`src/rtl/tuple_link_pkg.sv`:
```
// ============================================================================
// Module : tuple_link_pkg
// Brief  : Shared widths, receiver state encoding and tuple layout for the
//          bit-serial tuple link.
// Rev    : 1.0
// ============================================================================
`default_nettype none

package tuple_link_pkg;

  localparam int A_W_DEF = 2;
  localparam int W_DEF   = A_W_DEF + 1;

  typedef enum logic [0:0] {
    IDLE  = 1'b0,
    SHIFT = 1'b1
  } rx_state_e;

  // Bit 0 on the wire is a[0]; b travels last, so it is the packed MSB.
  typedef struct packed {
    logic               b;
    logic [A_W_DEF-1:0] a;
  } tuple_t;

endpackage

`default_nettype wire

```
`src/rtl/tuple_shift_in.sv`:
```
// ============================================================================
// Module : tuple_shift_in
// Brief  : W-bit indexed-write deserialiser with bit counter; flags the cycle
//          the final bit lands and presents the completed word alongside it.
// Rev    : 1.0
// ============================================================================
`default_nettype none

module tuple_shift_in #(
  parameter int W     = 3,
  parameter int CNT_W = 2
) (
  input  logic         clk_i,
  input  logic         rst_i,
  input  logic         load0_i,
  input  logic         shift_en_i,
  input  logic         bit_in_i,
  output logic [W-1:0] word_o,
  output logic         done_o
);

  logic [W-1:0]     shift_q, shift_d;
  logic [CNT_W-1:0] cnt_q, cnt_d;
  logic             last_w;

  assign last_w = (cnt_q == CNT_W'(W - 1));

  always_comb begin
    shift_d = shift_q;
    cnt_d   = cnt_q;
    if (load0_i) begin
      shift_d    = '0;
      shift_d[0] = bit_in_i;
      cnt_d      = CNT_W'(1);
    end else if (shift_en_i) begin
      shift_d[cnt_q] = bit_in_i;
      cnt_d          = last_w ? '0 : cnt_q + CNT_W'(1);
    end
  end

  always_ff @(posedge clk_i) begin
    if (rst_i) begin
      shift_q <= '0;
      cnt_q   <= '0;
    end else begin
      shift_q <= shift_d;
      cnt_q   <= cnt_d;
    end
  end

  // The completed word includes the bit being accepted this cycle.
  assign word_o = shift_d;
  assign done_o = shift_en_i & ~load0_i & last_w;

endmodule

`default_nettype wire

```
`src/rtl/tuple_serial_rx.sv`:
```
// ============================================================================
// Module : tuple_serial_rx
// Brief  : Bit-serial tuple receiver: frame FSM, 1-deep valid/ready output
//          register and sticky overrun flag.
// Rev    : 1.0
// ============================================================================
`default_nettype none

module tuple_serial_rx
  import tuple_link_pkg::*;
#(
  parameter int A_W   = A_W_DEF,
  parameter int CNT_W = 2
) (
  input  logic           CLK,
  input  logic           RESET,
  input  logic           I_valid,
  input  logic           I_start,
  input  logic           I_data,
  output logic [A_W-1:0] O_a_a__0_0,
  output logic           O_b,
  output logic           O_valid,
  input  logic           O_ready,
  input  logic           ovr_clr,
  output logic           overrun
);

  localparam int W = A_W + 1;

  if (A_W < 1) begin : g_bad_a_w
    $error("tuple_serial_rx: A_W must be >= 1");
  end
  if ((1 << CNT_W) < (W + 1)) begin : g_bad_cnt_w
    $error("tuple_serial_rx: CNT_W too narrow for W");
  end

  rx_state_e      state_q;
  logic [W-1:0]   out_q;
  logic           valid_q;
  logic           ovr_q;

  logic           load0_w, shift_en_w, done_w, can_load_w;
  logic [W-1:0]   word_w;

  // A start bit always (re)opens a frame, aborting any partial one.
  assign load0_w    = I_valid & I_start;
  assign shift_en_w = (state_q == SHIFT) & I_valid & ~I_start;
  assign can_load_w = ~valid_q | O_ready;

  tuple_shift_in #(
    .W     (W),
    .CNT_W (CNT_W)
  ) u_shift_in (
    .clk_i      (CLK),
    .rst_i      (RESET),
    .load0_i    (load0_w),
    .shift_en_i (shift_en_w),
    .bit_in_i   (I_data),
    .word_o     (word_w),
    .done_o     (done_w)
  );

  always_ff @(posedge CLK) begin
    if (RESET) begin
      state_q <= IDLE;
      out_q   <= '0;
      valid_q <= 1'b0;
      ovr_q   <= 1'b0;
    end else begin
      case (state_q)
        IDLE:    if (load0_w) state_q <= SHIFT;
        SHIFT:   if (done_w)  state_q <= IDLE;
        default: state_q <= IDLE;
      endcase

      if (done_w && can_load_w) begin
        out_q   <= word_w;
        valid_q <= 1'b1;
      end else if (valid_q && O_ready) begin
        valid_q <= 1'b0;
      end

      if (done_w && !can_load_w) begin
        ovr_q <= 1'b1;
      end else if (ovr_clr) begin
        ovr_q <= 1'b0;
      end
    end
  end

  assign O_a_a__0_0 = out_q[A_W-1:0];
  assign O_b        = out_q[A_W];
  assign O_valid    = valid_q;
  assign overrun    = ovr_q;

endmodule

`default_nettype wire

```
`config.mk`:
```
export PLATFORM = asap7
export DESIGN_NAME = tuple_serial_rx
export DESIGN_NICKNAME = d
export VERILOG_FILES = /design/src/rtl/tuple_link_pkg.sv /design/src/rtl/tuple_shift_in.sv /design/src/rtl/tuple_serial_rx.sv
export SDC_FILE = /design/constraint.sdc
export NUM_CORES = 1
export LEC_CHECK = 0
export ABC_AREA = 1
export BUFFER_PORTS_ARGS = -buffer_cell BUFx2_ASAP7_75t_R
export CAP_MARGIN = 20
export CORE_AREA = 2 2 6.1 6.3
export CORNER = WC
export CTS_CLUSTER_SIZE = 20
export DETAILED_ROUTE_END_ITERATION = 10
export DIE_AREA = 0 0 8.1 8.3
export HOLD_SLACK_MARGIN = 10.0
export PLACE_DENSITY = 0.72
export SLEW_MARGIN = 0
export SYNTH_ARGS = -nofsm -noshare
export SYNTH_HDL_FRONTEND = slang
export SYNTH_SLANG_ARGS = --single-unit
```
`constraint.sdc`:
```
# times in ps, capacitances in fF
create_clock -name CLK -period 810 [get_ports CLK]
set_clock_uncertainty 20 [all_clocks]
set_input_delay 243 -clock CLK [delete_from_list [all_inputs] [get_ports CLK]]
set_output_delay 243 -clock CLK [all_outputs]
set_load 10 [all_outputs]
```
# Yosys cells after proc, flatten, opt, wreduce, memory -nomap -nowiden
# Index checks and enable logic that the tools add are counted.
op_classes:
  addsub: 1
  multipliers: 0
  n_div: 0
  n_lt_le_gt_ge: 2
  eq_ne: 1
  shifts: 0
  n_mux: 15
  bitwise: 10
  reduce_logical: 9
op_table:
  columns: ["operator", "n"]
  rows:
  - ["$mux W1", 9]
  - ["$mux W3", 2]
  - ["$reduce_bool A2 Y1", 3]
  - ["$and A1 B1 Y1", 5]
  - ["$logic_and A1 B1 Y1", 4]
  - ["$not A1 Y1", 4]
  - ["$bwmux W3", 1]
  - ["$lt A2 B3 Y1 const B", 1]
  - ["$add A2 B1 Y2 const B", 1]
  - ["$demux W1 S2", 1]
  - ["$eq A2 B2 Y1 const B", 1]
  - ["$ge A2 B1 Y1 const B", 1]
  - ["$mux W2", 1]
  - ["$pmux W1 S2", 1]
  - ["$reduce_or A2 Y1", 1]
  - ["$logic_not A1 Y1", 1]
  - ["$or A1 B1 Y1", 1]
totals:
  register_bits: 11
  latchBits: 0
  ramBits: 0
  rom_bits: 0
  out_inout_bits: 5
  wordCells: 45
  mem_count: 0

# Depth between registers and ports, before layout
# Gate-level depths: netlist of run 1.
logic_depth:
  depth_word: 7
  depth_mapped: 6
  mapped_depth_nobuf: 6

# By module
# Synthesis of run 1 repeated with hierarchy kept, for this count alone.
hier_totals:
  cells_unflattened: 73
  area_unflattened_um2: 9.929
modules_own_cells:
  columns: ["mod", "n_inst", "cells_per_inst", "area_each_um2", "seq_area_each_um2"]
  rows:
  - ["tuple_shift_in", 1, 39, 5.759, 1.458]
  - ["tuple_serial_rx", 1, 34, 4.170, 1.750]

# Worst setup path before layout of run 1
# OpenSTA, ideal clock, no wires.
synth_timing:
  kind: "input-to-reg"
  start: "input port I_start"
  end: "register out_q[1]"
  setup_time_ps: 29.9
  t_arrival_ps: 386.6
  t_required_ps: 760.1
  slack_ps: 373.5
  cell_stages: 6
  path_buffers: 0
  cell_sequence: "NOR2x2 -> NAND2x2 -> INVx1 -> NOR2x1 -> OAI21x1 -> AOI21x1"
synth_between:
  elab_chain_cells: 5
synth_lines:
  columns: ["item", "line", "rtl"]
  rows:
  - ["start, declared", "tuple_serial_rx.sv:18", "input logic I_start,"]
  - ["$not A1 Y1 / $and A1 B1 Y1 (equally long branches)", "tuple_serial_rx.sv:47, tuple_serial_rx.sv:46", null]
  - ["$and A1 B1 Y1 / $not A1 Y1 (equally long branches)", "tuple_serial_rx.sv:47, tuple_shift_in.sv:53", null]
  - ["$and A1 B1 Y1 (2 in a row)", "tuple_shift_in.sv:53", "assign done_o = shift_en_i & ~load0_i & last_w;"]
  - ["$logic_and A1 B1 Y1", "tuple_serial_rx.sv:76", "if (done_w && can_load_w) begin"]
  - ["end signal, assigned", "tuple_serial_rx.sv:77", "out_q <= word_w;"]
  - ["end, declared", "tuple_serial_rx.sv:38", "logic [W-1:0] out_q;"]
# Several ways; a longest one is shown, not always the timed one.
# A chain may end at the register's enable or synchronous reset.

# Worst setup path in the final report of run 1
layout_timing:
  start: "register out_q[0]"
  end: "output port O_a_a__0_0[0]"
layout_rtl:
  columns: ["item", "line", "rtl"]
  rows:
  - ["end, declared", "tuple_serial_rx.sv:20", "output logic [A_W-1:0] O_a_a__0_0,"]
# No word-level cell between the ends.

==> results of run 1 <==
-- power breakdown --
part	switching (W)	internal, W
clock	0.00000412	0.00000470
combinational	0.00000184	0.000000985
sequential	0.000000344	0.0000119
total	0.00000630	0.0000175
-- per-stage QoR --
| step | setup slack (ps) | util, % | power, W | instance area (µm²) |
|---|---|---|---|---|
| floorplan | 374 | - | 0.0000148 | 7.92 |
| global placement | 322 | 58.8 | 0.0000155 | 9.52 |
| detailed placement | 319 | 58.8 | 0.0000156 | 9.52 |
| CTS | 318 | 60.9 | 0.0000241 | 9.86 |
| global route | 307 | 60.9 | 0.0000247 | 9.86 |
| finish | 321 | 60.9 | 0.0000239 | 9.86 |
-- final cells by class --
type | count | area share, %
flip-flops and latches | 10 | 29.6
inverters | 14 | 6.36
multi-input cells | 38 | 43.6
well taps | 30 | 8.88
clock buffers | 4 | 3.40
repair buffers | 11 | 8.14
-- flip-flops by register name, indices dropped and copies added, names as in the netlist --
signal and flops:
state_q 1, u_shift_in.shift_q 2, u_shift_in.cnt_q 2, out_q 3
O_valid 1, overrun 1
-- kinds of logic (layout without fill, tap and decap cells) --
logic type             Yosys count  count (layout)  share of synthesized area [%]
AO/OA/AOI/OAI                   18              18                           26.7
AND/OR/NAND/NOR                 20              20                           27.6
flip-flops                      10              10                           36.8
buffers and inverters           15              29                           8.84
-- routing by layer --
layer | wire [µm] | vias up
M1 | - | 221
M2 | 49 | 266
M3 | 56 | 15
M4 | 9 | 10
M5 | 9 | 0
M6 | 0 | 0
M7 | 0 | -
-- cell usage after synthesis --
library cell,count,area [µm²]
AND2x2,1,0.0875
AO21x1,3,0.262
AOI211x1,2,0.350
AOI21x1,5,0.583
BUFx2,1,0.0729
DFFHQNx1,10,2.92
INVx1,13,0.569
INVx2,1,0.0583
NAND2x1,8,0.700
NAND2x2,2,0.292
NOR2x1,6,0.525
NOR2x2,2,0.292
NOR3x2,1,0.292
OA21x2,1,0.102
OAI21x1,7,0.816
-- worst max-delay path, cell delays in order, from the launching register on --
cell and delay [ps]:
DFFHQNx1 78, INVx1 25, BUFx2 63
-- worst max-delay path by stage --
stage,cells after the start,slack [ps],start,endpoint
6_report,2,321,out_q[0],O_a_a__0_0[0]
3_5_place_dp,7,319,I_start,out_q[1]
2_1_floorplan,6,374,I_start,out_q[1]
5_1_grt,2,307,out_q[0],O_a_a__0_0[0]
3_3_place_gp,7,322,I_start,out_q[1]
4_1_cts,2,318,out_q[0],O_a_a__0_0[0]
==> metrics.yaml, run 1 <==
diodes: 0
synth_seq_cells: 10
synth_fp_nets: 70
cts_hold_buf: 0
vias_per_cell: 4.79
critical_path_class: "reg2out"
die_area_um2: 67.2
grtUsagem2_pct: 4.94
cts_made_buffers: 3
required_ps: 547
fmax_ghz: 2.05
layout_commonest_cell: "BUFx2"
vias: 512
grtUsageTotal_pct: 2.76
finalHoldViolations: 0
ff2ff_setup_slack_ps: 487
r2r_start: "state_q"
fin_nets: 85
worst_setup_path_end_kind: "output port"
rows: 15
fillers: 96
yosysWarnings: 1
drt_iter0_drc: 10
grt_pass1_wl_um: 234
cts_setup_buffers: 0
io_buffers: 11
num_io_pins: 12
finalSetupViolCount: 0
grt_overflow_total: 0
worst_hold_slack_ps: 74.1
syn_avg_cell_area_um2: 0.126
drc: 0
syn_area_um2: 7.92
multi_input_area_um2: 4.30
final_cell_mix: "BUFx2 (14), INVx1 (13), DFFHQNx1 (10)"
cts_root_buf: "BUFx2"
p_leak_nw: 110
grt_pass1_vias: 568
start_util_pct: 48.9
min_path_cells: 3
cts_num_sinks: 10
grt_use_m4_pct: 1.50
hold_path_class: "reg2reg"
fin_crit_ps: 489
drtAntennaViolNets: 0
insertion_delay_ps: 59
use_m3_pct: 5.20
max_slew_margin_pct: 74.2
routed_wl_um: 125
area_delta_synth_final_pct: 24.5
h-tree-depth: 1
drive_gt1_share_pct: 29.9
synth-seq-area-share_pct: 36.8
rsz0062_at_grt: "false"
cp_max_fo: 2
r2r-end: "out_q[1]"
wire_per_inst_um: 1.17
synth_cell_types: 15
slew_viol_final: 0
core_um2: 16.2
cp-start-kind: "flip-flop"
cp.arrival_ps: 226
cap_violations: 0
place_congestion: 0.496
dp.cells: 103
worstMarginPinSlew_ps: 82.5
first_pass_iters: 2
synth_cells: 63
busiest_layer: "M3"
grt_max_degree: 7
finalNonFillerCells: 107
cts_resized: 0
fin_crit_sh_pct: 60.4
cts_tree: "built"
clk_pin_slew_ps: 31
regArea_um2: 2.92
ir_drop_v: 0.000608
die_y_um: 8.30
fp.dieW_um: 8.10
status: "complete, no violations"
worst_r2r_path_depth: 6
min_to: "out_q[0]"
setup_tns_ps: 0
power.density_nw_per_um2: 2430
dp_hpwl_um: 111
clockBufferDepth: 2
hold_path_startpoint: "u_shift_in.shift_q[0]"
No activity file was read; power rests on OpenSTA's default activity.
==> run 2, diff against run 1 <==
--- a/config.mk
+++ b/config.mk
@@ -8,13 +8,13 @@
 export ABC_AREA = 1
 export BUFFER_PORTS_ARGS = -buffer_cell BUFx2_ASAP7_75t_R
 export CAP_MARGIN = 20
-export CORE_AREA = 2 2 6.1 6.3
+export CORE_MARGIN = 2
+export CORE_UTILIZATION = 47
 export CORNER = WC
 export CTS_CLUSTER_SIZE = 20
 export DETAILED_ROUTE_END_ITERATION = 10
-export DIE_AREA = 0 0 8.1 8.3
 export HOLD_SLACK_MARGIN = 10.0
-export PLACE_DENSITY = 0.72
+export PLACE_DENSITY = 0.73
 export SLEW_MARGIN = 0
 export SYNTH_ARGS = -nofsm -noshare
 export SYNTH_HDL_FRONTEND = slang
==> constraint.sdc (replaced) <==
# times in ps, capacitances in fF
create_clock -name CLK -period 440 [get_ports CLK]
set_clock_uncertainty 20 [all_clocks]
set_input_delay 132 -clock CLK [delete_from_list [all_inputs] [get_ports CLK]]
set_output_delay 132 -clock CLK [all_outputs]
set_load 10 [all_outputs]
==> run 2 against run 1 <==
Compared with the run above:
- combinational power rose by 83%
- sequential cell count unchanged
- critical path depth unchanged
- die area is 2.3% lower
- count of clock-buffer cells in the layout is the same
- via count increased by 2.0%
- sequential share of layout area increased by 0.18 points
- non-clock buffer count is the same
- worst setup slack worse by 260 ps
==> metrics.yaml, run 2 (same netlist as run 1, synthesis figures left out) <==
cts_resized: 0
largest_reg_flops: 3
cts_root_buf: "BUFx2"
rows: 14
fin_util_pct: 64.0
cp-start-kind: "flip-flop"
grt_overflow_total: 0
p_int_w: 0.0000323
final_cell_mix: "BUFx2 (14), INVx1 (13), DFFHQNx1 (10)"
layout_commonest_cell: "BUFx2"
fp.dieW_um: 8.10
worst_setup_path_end_kind: "output port"
critical_path_class: "reg2out"
h-tree-depth: 1
slew_viol_final: 0
grt_max_degree: 7
power_frac_seq_pct: 51.1
status: "complete, no violations"
wl_m2_um: 48
critPathSlowestCell: "DFFHQNx1"
dp_hpwl_um: 109
m3_wirelength_um: 54
core_um2: 15.3
finalNonFillerCells: 105
fin_crit_sh_pct: 85.7
cts_hold_buf: 0
die_area_um2: 65.7
drt_iter0_drc: 10
min_path_cells: 3
p_comb_share_pct: 12.1
hold_path_class: "reg2reg"
drtAntennaViolNets: 0
num_io_pins: 12
place_congestion: 0.506
top_register: "out_q"
ir_drop_v: 0.00118
cts_setup_buffers: 0
cts_made_buffers: 3
finalSetupViolCount: 0
drc: 0
fin_nets: 85
worstMarginPinSlew_ps: 83.5
dr_wl_m4_um: 10
fmax_ghz: 2.65
p_leak_nw: 110
cts_num_sinks: 10
first_pass_iters: 2
grt_pass1_wl_um: 222
finalHoldViolations: 0
clk_pin_slew_ps: 31
worst_hold_slack_ps: 74.1
cts_tree: "built"
power.density_nw_per_um2: 4490
routed_wl_um: 124
cp_max_fo: 2
cp.arrival_ps: 225
clockBufferDepth: 2
setup_tns_ps: 0
p_sw_share_pct: 26.4
max_slew_margin_pct: 73.9
required_ps: 288
diodes: 0
vias_per_cell: 4.97
p_clk_share_pct: 36.9
area_delta_synth_final_pct: 23.8
io_buffers: 11
top_layer_used: "M5"
path_cells: "INVx1 > BUFx2"
insertion_delay_ps: 59
drive_gt1_share_pct: 29.9
top_regs: "out_q: 3 flops, u_shift_in.cnt_q: 2 flops, u_shift_in.shift_q: 2 flops"
rsz0062_at_grt: "false"
grtUsageTotal_pct: 2.68
worst_r2r_path_depth: 6
grt_pass1_vias: 543
die_y_um: 8.10
dp.cells: 101
start_util_pct: 51.7
p_switching_w: 0.0000116
cp_slowest_stage_delay_ps: 88
fin_crit_ps: 377
wire_per_inst_um: 1.18
cap_violations: 0
fillers: 84
vias: 522
run 2: cell counts in the layout (fill, tap and decap cells not counted):
No cell type changed its count.
run 2: power by group through the flow:
stage / combinational [W] / clock, W / sequential (W)
finish: 0.00000531 / 0.0000162 / 0.0000225
global route: 0.00000567 / 0.0000170 / 0.0000225
CTS: 0.00000537 / 0.0000163 / 0.0000225
detailed placement: 0.00000535 / 0 / 0.0000233
global placement: 0.00000528 / 0 / 0.0000232
floorplan: 0.00000391 / 0 / 0.0000232
run 2: worst max-delay path: cells and delay by family, from the launching register on:
family | cells | cell delay (ps)
flip-flops | 1 | 88
buffers and inverters | 2 | 77
run 2: metal layers:
metal / vias to the layer above / track usage, %
M1: 221 / -
M2: 267 / 5.44
M3: 23 / 4.64
M4: 11 / 1.41
M5: 0 / 1.80
M6: 0 / 0
M7: - / 0
run 2: final timing paths:
path,slack (ps),endpoint,startpoint
worst max-delay path,63,O_valid,O_valid
worst min-delay path,74,out_q[0],u_shift_in.shift_q[0]
worst min register to register,74,out_q[0],u_shift_in.shift_q[0]
worst max register to register,119,out_q[1],state_q
run 2: cell type report:
| type | instances | area (µm²) | area share (%) |
|---|---|---|---|
| flip-flops and latches | 10 | 2.92 | 29.8 |
| multi-input cells | 38 | 4.30 | 43.9 |
| repair buffers | 11 | 0.802 | 8.18 |
| inverters | 14 | 0.627 | 6.40 |
| clock buffers | 4 | 0.335 | 3.42 |
| well taps | 28 | 0.816 | 8.33 |
run 2: per-stage QoR:
stage               area [µm²]  power [W]  setup slack (ps)
finish                    9.80  0.0000440              63.1
global route              9.80  0.0000452              51.7
CTS                       9.80  0.0000441              60.1
detailed placement        9.46  0.0000286              58.8
global placement          9.46  0.0000285              61.2
floorplan                 7.92  0.0000271               115
==> run 3, diff against run 2 <==
--- a/config.mk
+++ b/config.mk
@@ -8,13 +8,14 @@
 export ABC_AREA = 1
 export BUFFER_PORTS_ARGS = -buffer_cell BUFx2_ASAP7_75t_R
 export CAP_MARGIN = 20
-export CORE_MARGIN = 2
-export CORE_UTILIZATION = 47
+export CORE_AREA = 2 2 6.1 6.3
 export CORNER = WC
 export CTS_CLUSTER_SIZE = 20
 export DETAILED_ROUTE_END_ITERATION = 10
+export DIE_AREA = 0 0 8.1 8.3
 export HOLD_SLACK_MARGIN = 10.0
-export PLACE_DENSITY = 0.73
+export MAX_ROUTING_LAYER = M5
+export PLACE_DENSITY = 0.72
 export SLEW_MARGIN = 0
 export SYNTH_ARGS = -nofsm -noshare
 export SYNTH_HDL_FRONTEND = slang
==> constraint.sdc (replaced) <==
# times in ps, capacitances in fF
create_clock -name CLK -period 441 [get_ports CLK]
set_clock_uncertainty 20 [all_clocks]
set_input_delay 132.3 -clock CLK [delete_from_list [all_inputs] [get_ports CLK]]
set_output_delay 132.3 -clock CLK [all_outputs]
set_load 10 [all_outputs]
==> run 3 against run 2 <==
Compared with the run above:
- sequential power about the same
- power shrank 0.16%
- routed wire length shrank 4.0%
- non-clock buffer count did not move
- core utilization decreased by 3.1 points
- critical endpoint is now O_a_a__0_0[0]
- largest cell class unchanged
- highest routed layer unchanged
==> metrics.yaml, run 3 (same netlist as run 1, synthesis figures left out) <==
clockBufferDepth: 2
rsz0062_at_grt: "false"
top_layer_used: "M5"
m3_wirelength_um: 47
fin_crit_sh_pct: 85.9
vias: 493
cts_setup_buffers: 0
drive_gt1_share_pct: 29.9
die_area_um2: 67.2
area_delta_synth_final_pct: 24.5
dp_slack_ps: 60.6
cts_resized: 0
worstMarginPinSlew_ps: 82.3
cp_max_fo: 2
largest_reg_flops: 3
slew_viol_final: 0
cts_made_buffers: 3
die_y_um: 8.30
finalHoldViolations: 0
final_cell_mix: "BUFx2 (14), INVx1 (13), DFFHQNx1 (10)"
finalSetupViolCount: 0
clk_pin_slew_ps: 32
drc: 0
cts_hold_buf: 0
worstSetupStartpoint: "out_q[0]"
grt_max_degree: 7
setup_tns_ps: 0
io_buffers: 11
p_total_w: 0.0000439
grtUsageTotal_pct: 3.24
critical_path_class: "reg2out"
place_congestion: 0.547
fin_crit_ps: 379
power.density_nw_per_um2: 4460
start_util_pct: 48.9
ff2ff_setup_slack_ps: 123
core_um2: 16.2
h-tree-depth: 1
p_leak_nw: 110
grt_overflow_total: 0
top_regs: "out_q: 3 flops, u_shift_in.cnt_q: 2 flops, u_shift_in.shift_q: 2 flops"
num_io_pins: 12
drtAntennaViolNets: 0
dp_hpwl_um: 105
cp-endpoint: "O_a_a__0_0[0]"
hold_path_class: "reg2reg"
grt_pass1_vias: 482
post_dp_cell_area_um2: 9.52
layout_commonest_cell: "BUFx2"
cts_tree: "built"
wl_m2_um: 50
cap_violations: 0
required_ps: 289
worst_setup_path_end_kind: "output port"
dr_wl_m4_um: 10
wire_per_inst_um: 1.11
max_slew_margin_pct: 74.3
r2r-end: "out_q[1]"
ir_drop_v: 0.000957
fin_nets: 85
cts_num_sinks: 10
final_area_um2: 9.86
timing.final.ws_setup_ps: 62.3
cts_root_buf: "BUFx2"
insertion_delay_ps: 59
rows: 15
fmax_ghz: 2.64
grt_pass1_wl_um: 200
worst_r2r_path_depth: 6
top_register: "out_q"
fin_util_pct: 60.9
first_pass_iters: 2
fp.dieW_um: 8.10
diodes: 0
vias_per_cell: 4.61
cp-start-kind: "flip-flop"
drt_iter0_drc: 8
status: "complete, no violations"
r2r_start: "state_q"
routed_wl_um: 119
cp.arrival_ps: 226
[run 3: cell counts in the layout (fill, tap and decap cells not counted)]
Identical to the previous run, type by type.
[run 3: cell type report]
type / count / area (µm²)
Inverter: 14 / 0.627
Multi-Input combinational cell: 38 / 4.30
Sequential cell: 10 / 2.92
Clock buffer: 4 / 0.335
Timing Repair Buffer: 11 / 0.802
Fill cell: 100 / 6.33
Tap cell: 30 / 0.875
[run 3: through the flow]
step           hold WS [ps]  instances
2_1_floorplan          73.3         63
3_3_place_gp           77.0        103
3_5_place_dp           77.7        103
4_1_cts                73.0        107
5_1_grt                79.2        107
6_report               73.1        107
[run 3: per-layer routing]
layer	GRT usage, %	up-vias
M7	-	-
M6	-	0
M5	2.12	0
M4	1.56	10
M3	3.95	17
M2	4.83	245
M1	-	221
[run 3: power by group]
| part | internal [W] | switching, W |
|---|---|---|
| Combinational | 0.00000181 | 0.00000337 |
| Sequential | 0.0000218 | 0.000000616 |
| Clock | 0.00000863 | 0.00000763 |
[run 3: worst min-delay path by stage]
stage                                     start  endpoint  slack (ps)  depth (start not counted)
final                     u_shift_in.shift_q[0]  out_q[0]          73                          3
after global routing      u_shift_in.shift_q[0]  out_q[0]          79                          3
after CTS                 u_shift_in.shift_q[0]  out_q[0]          73                          3
after detailed placement  u_shift_in.shift_q[0]  out_q[0]          78                          3
after global placement    u_shift_in.shift_q[0]  out_q[0]          77                          3
after floorplan           u_shift_in.shift_q[0]  out_q[0]          73                          3
[run 3: worst max-delay path, stage by stage (launching register included)]
cell and delay, ps:
DFFHQNx1 78, INVx1 25, BUFx2 63
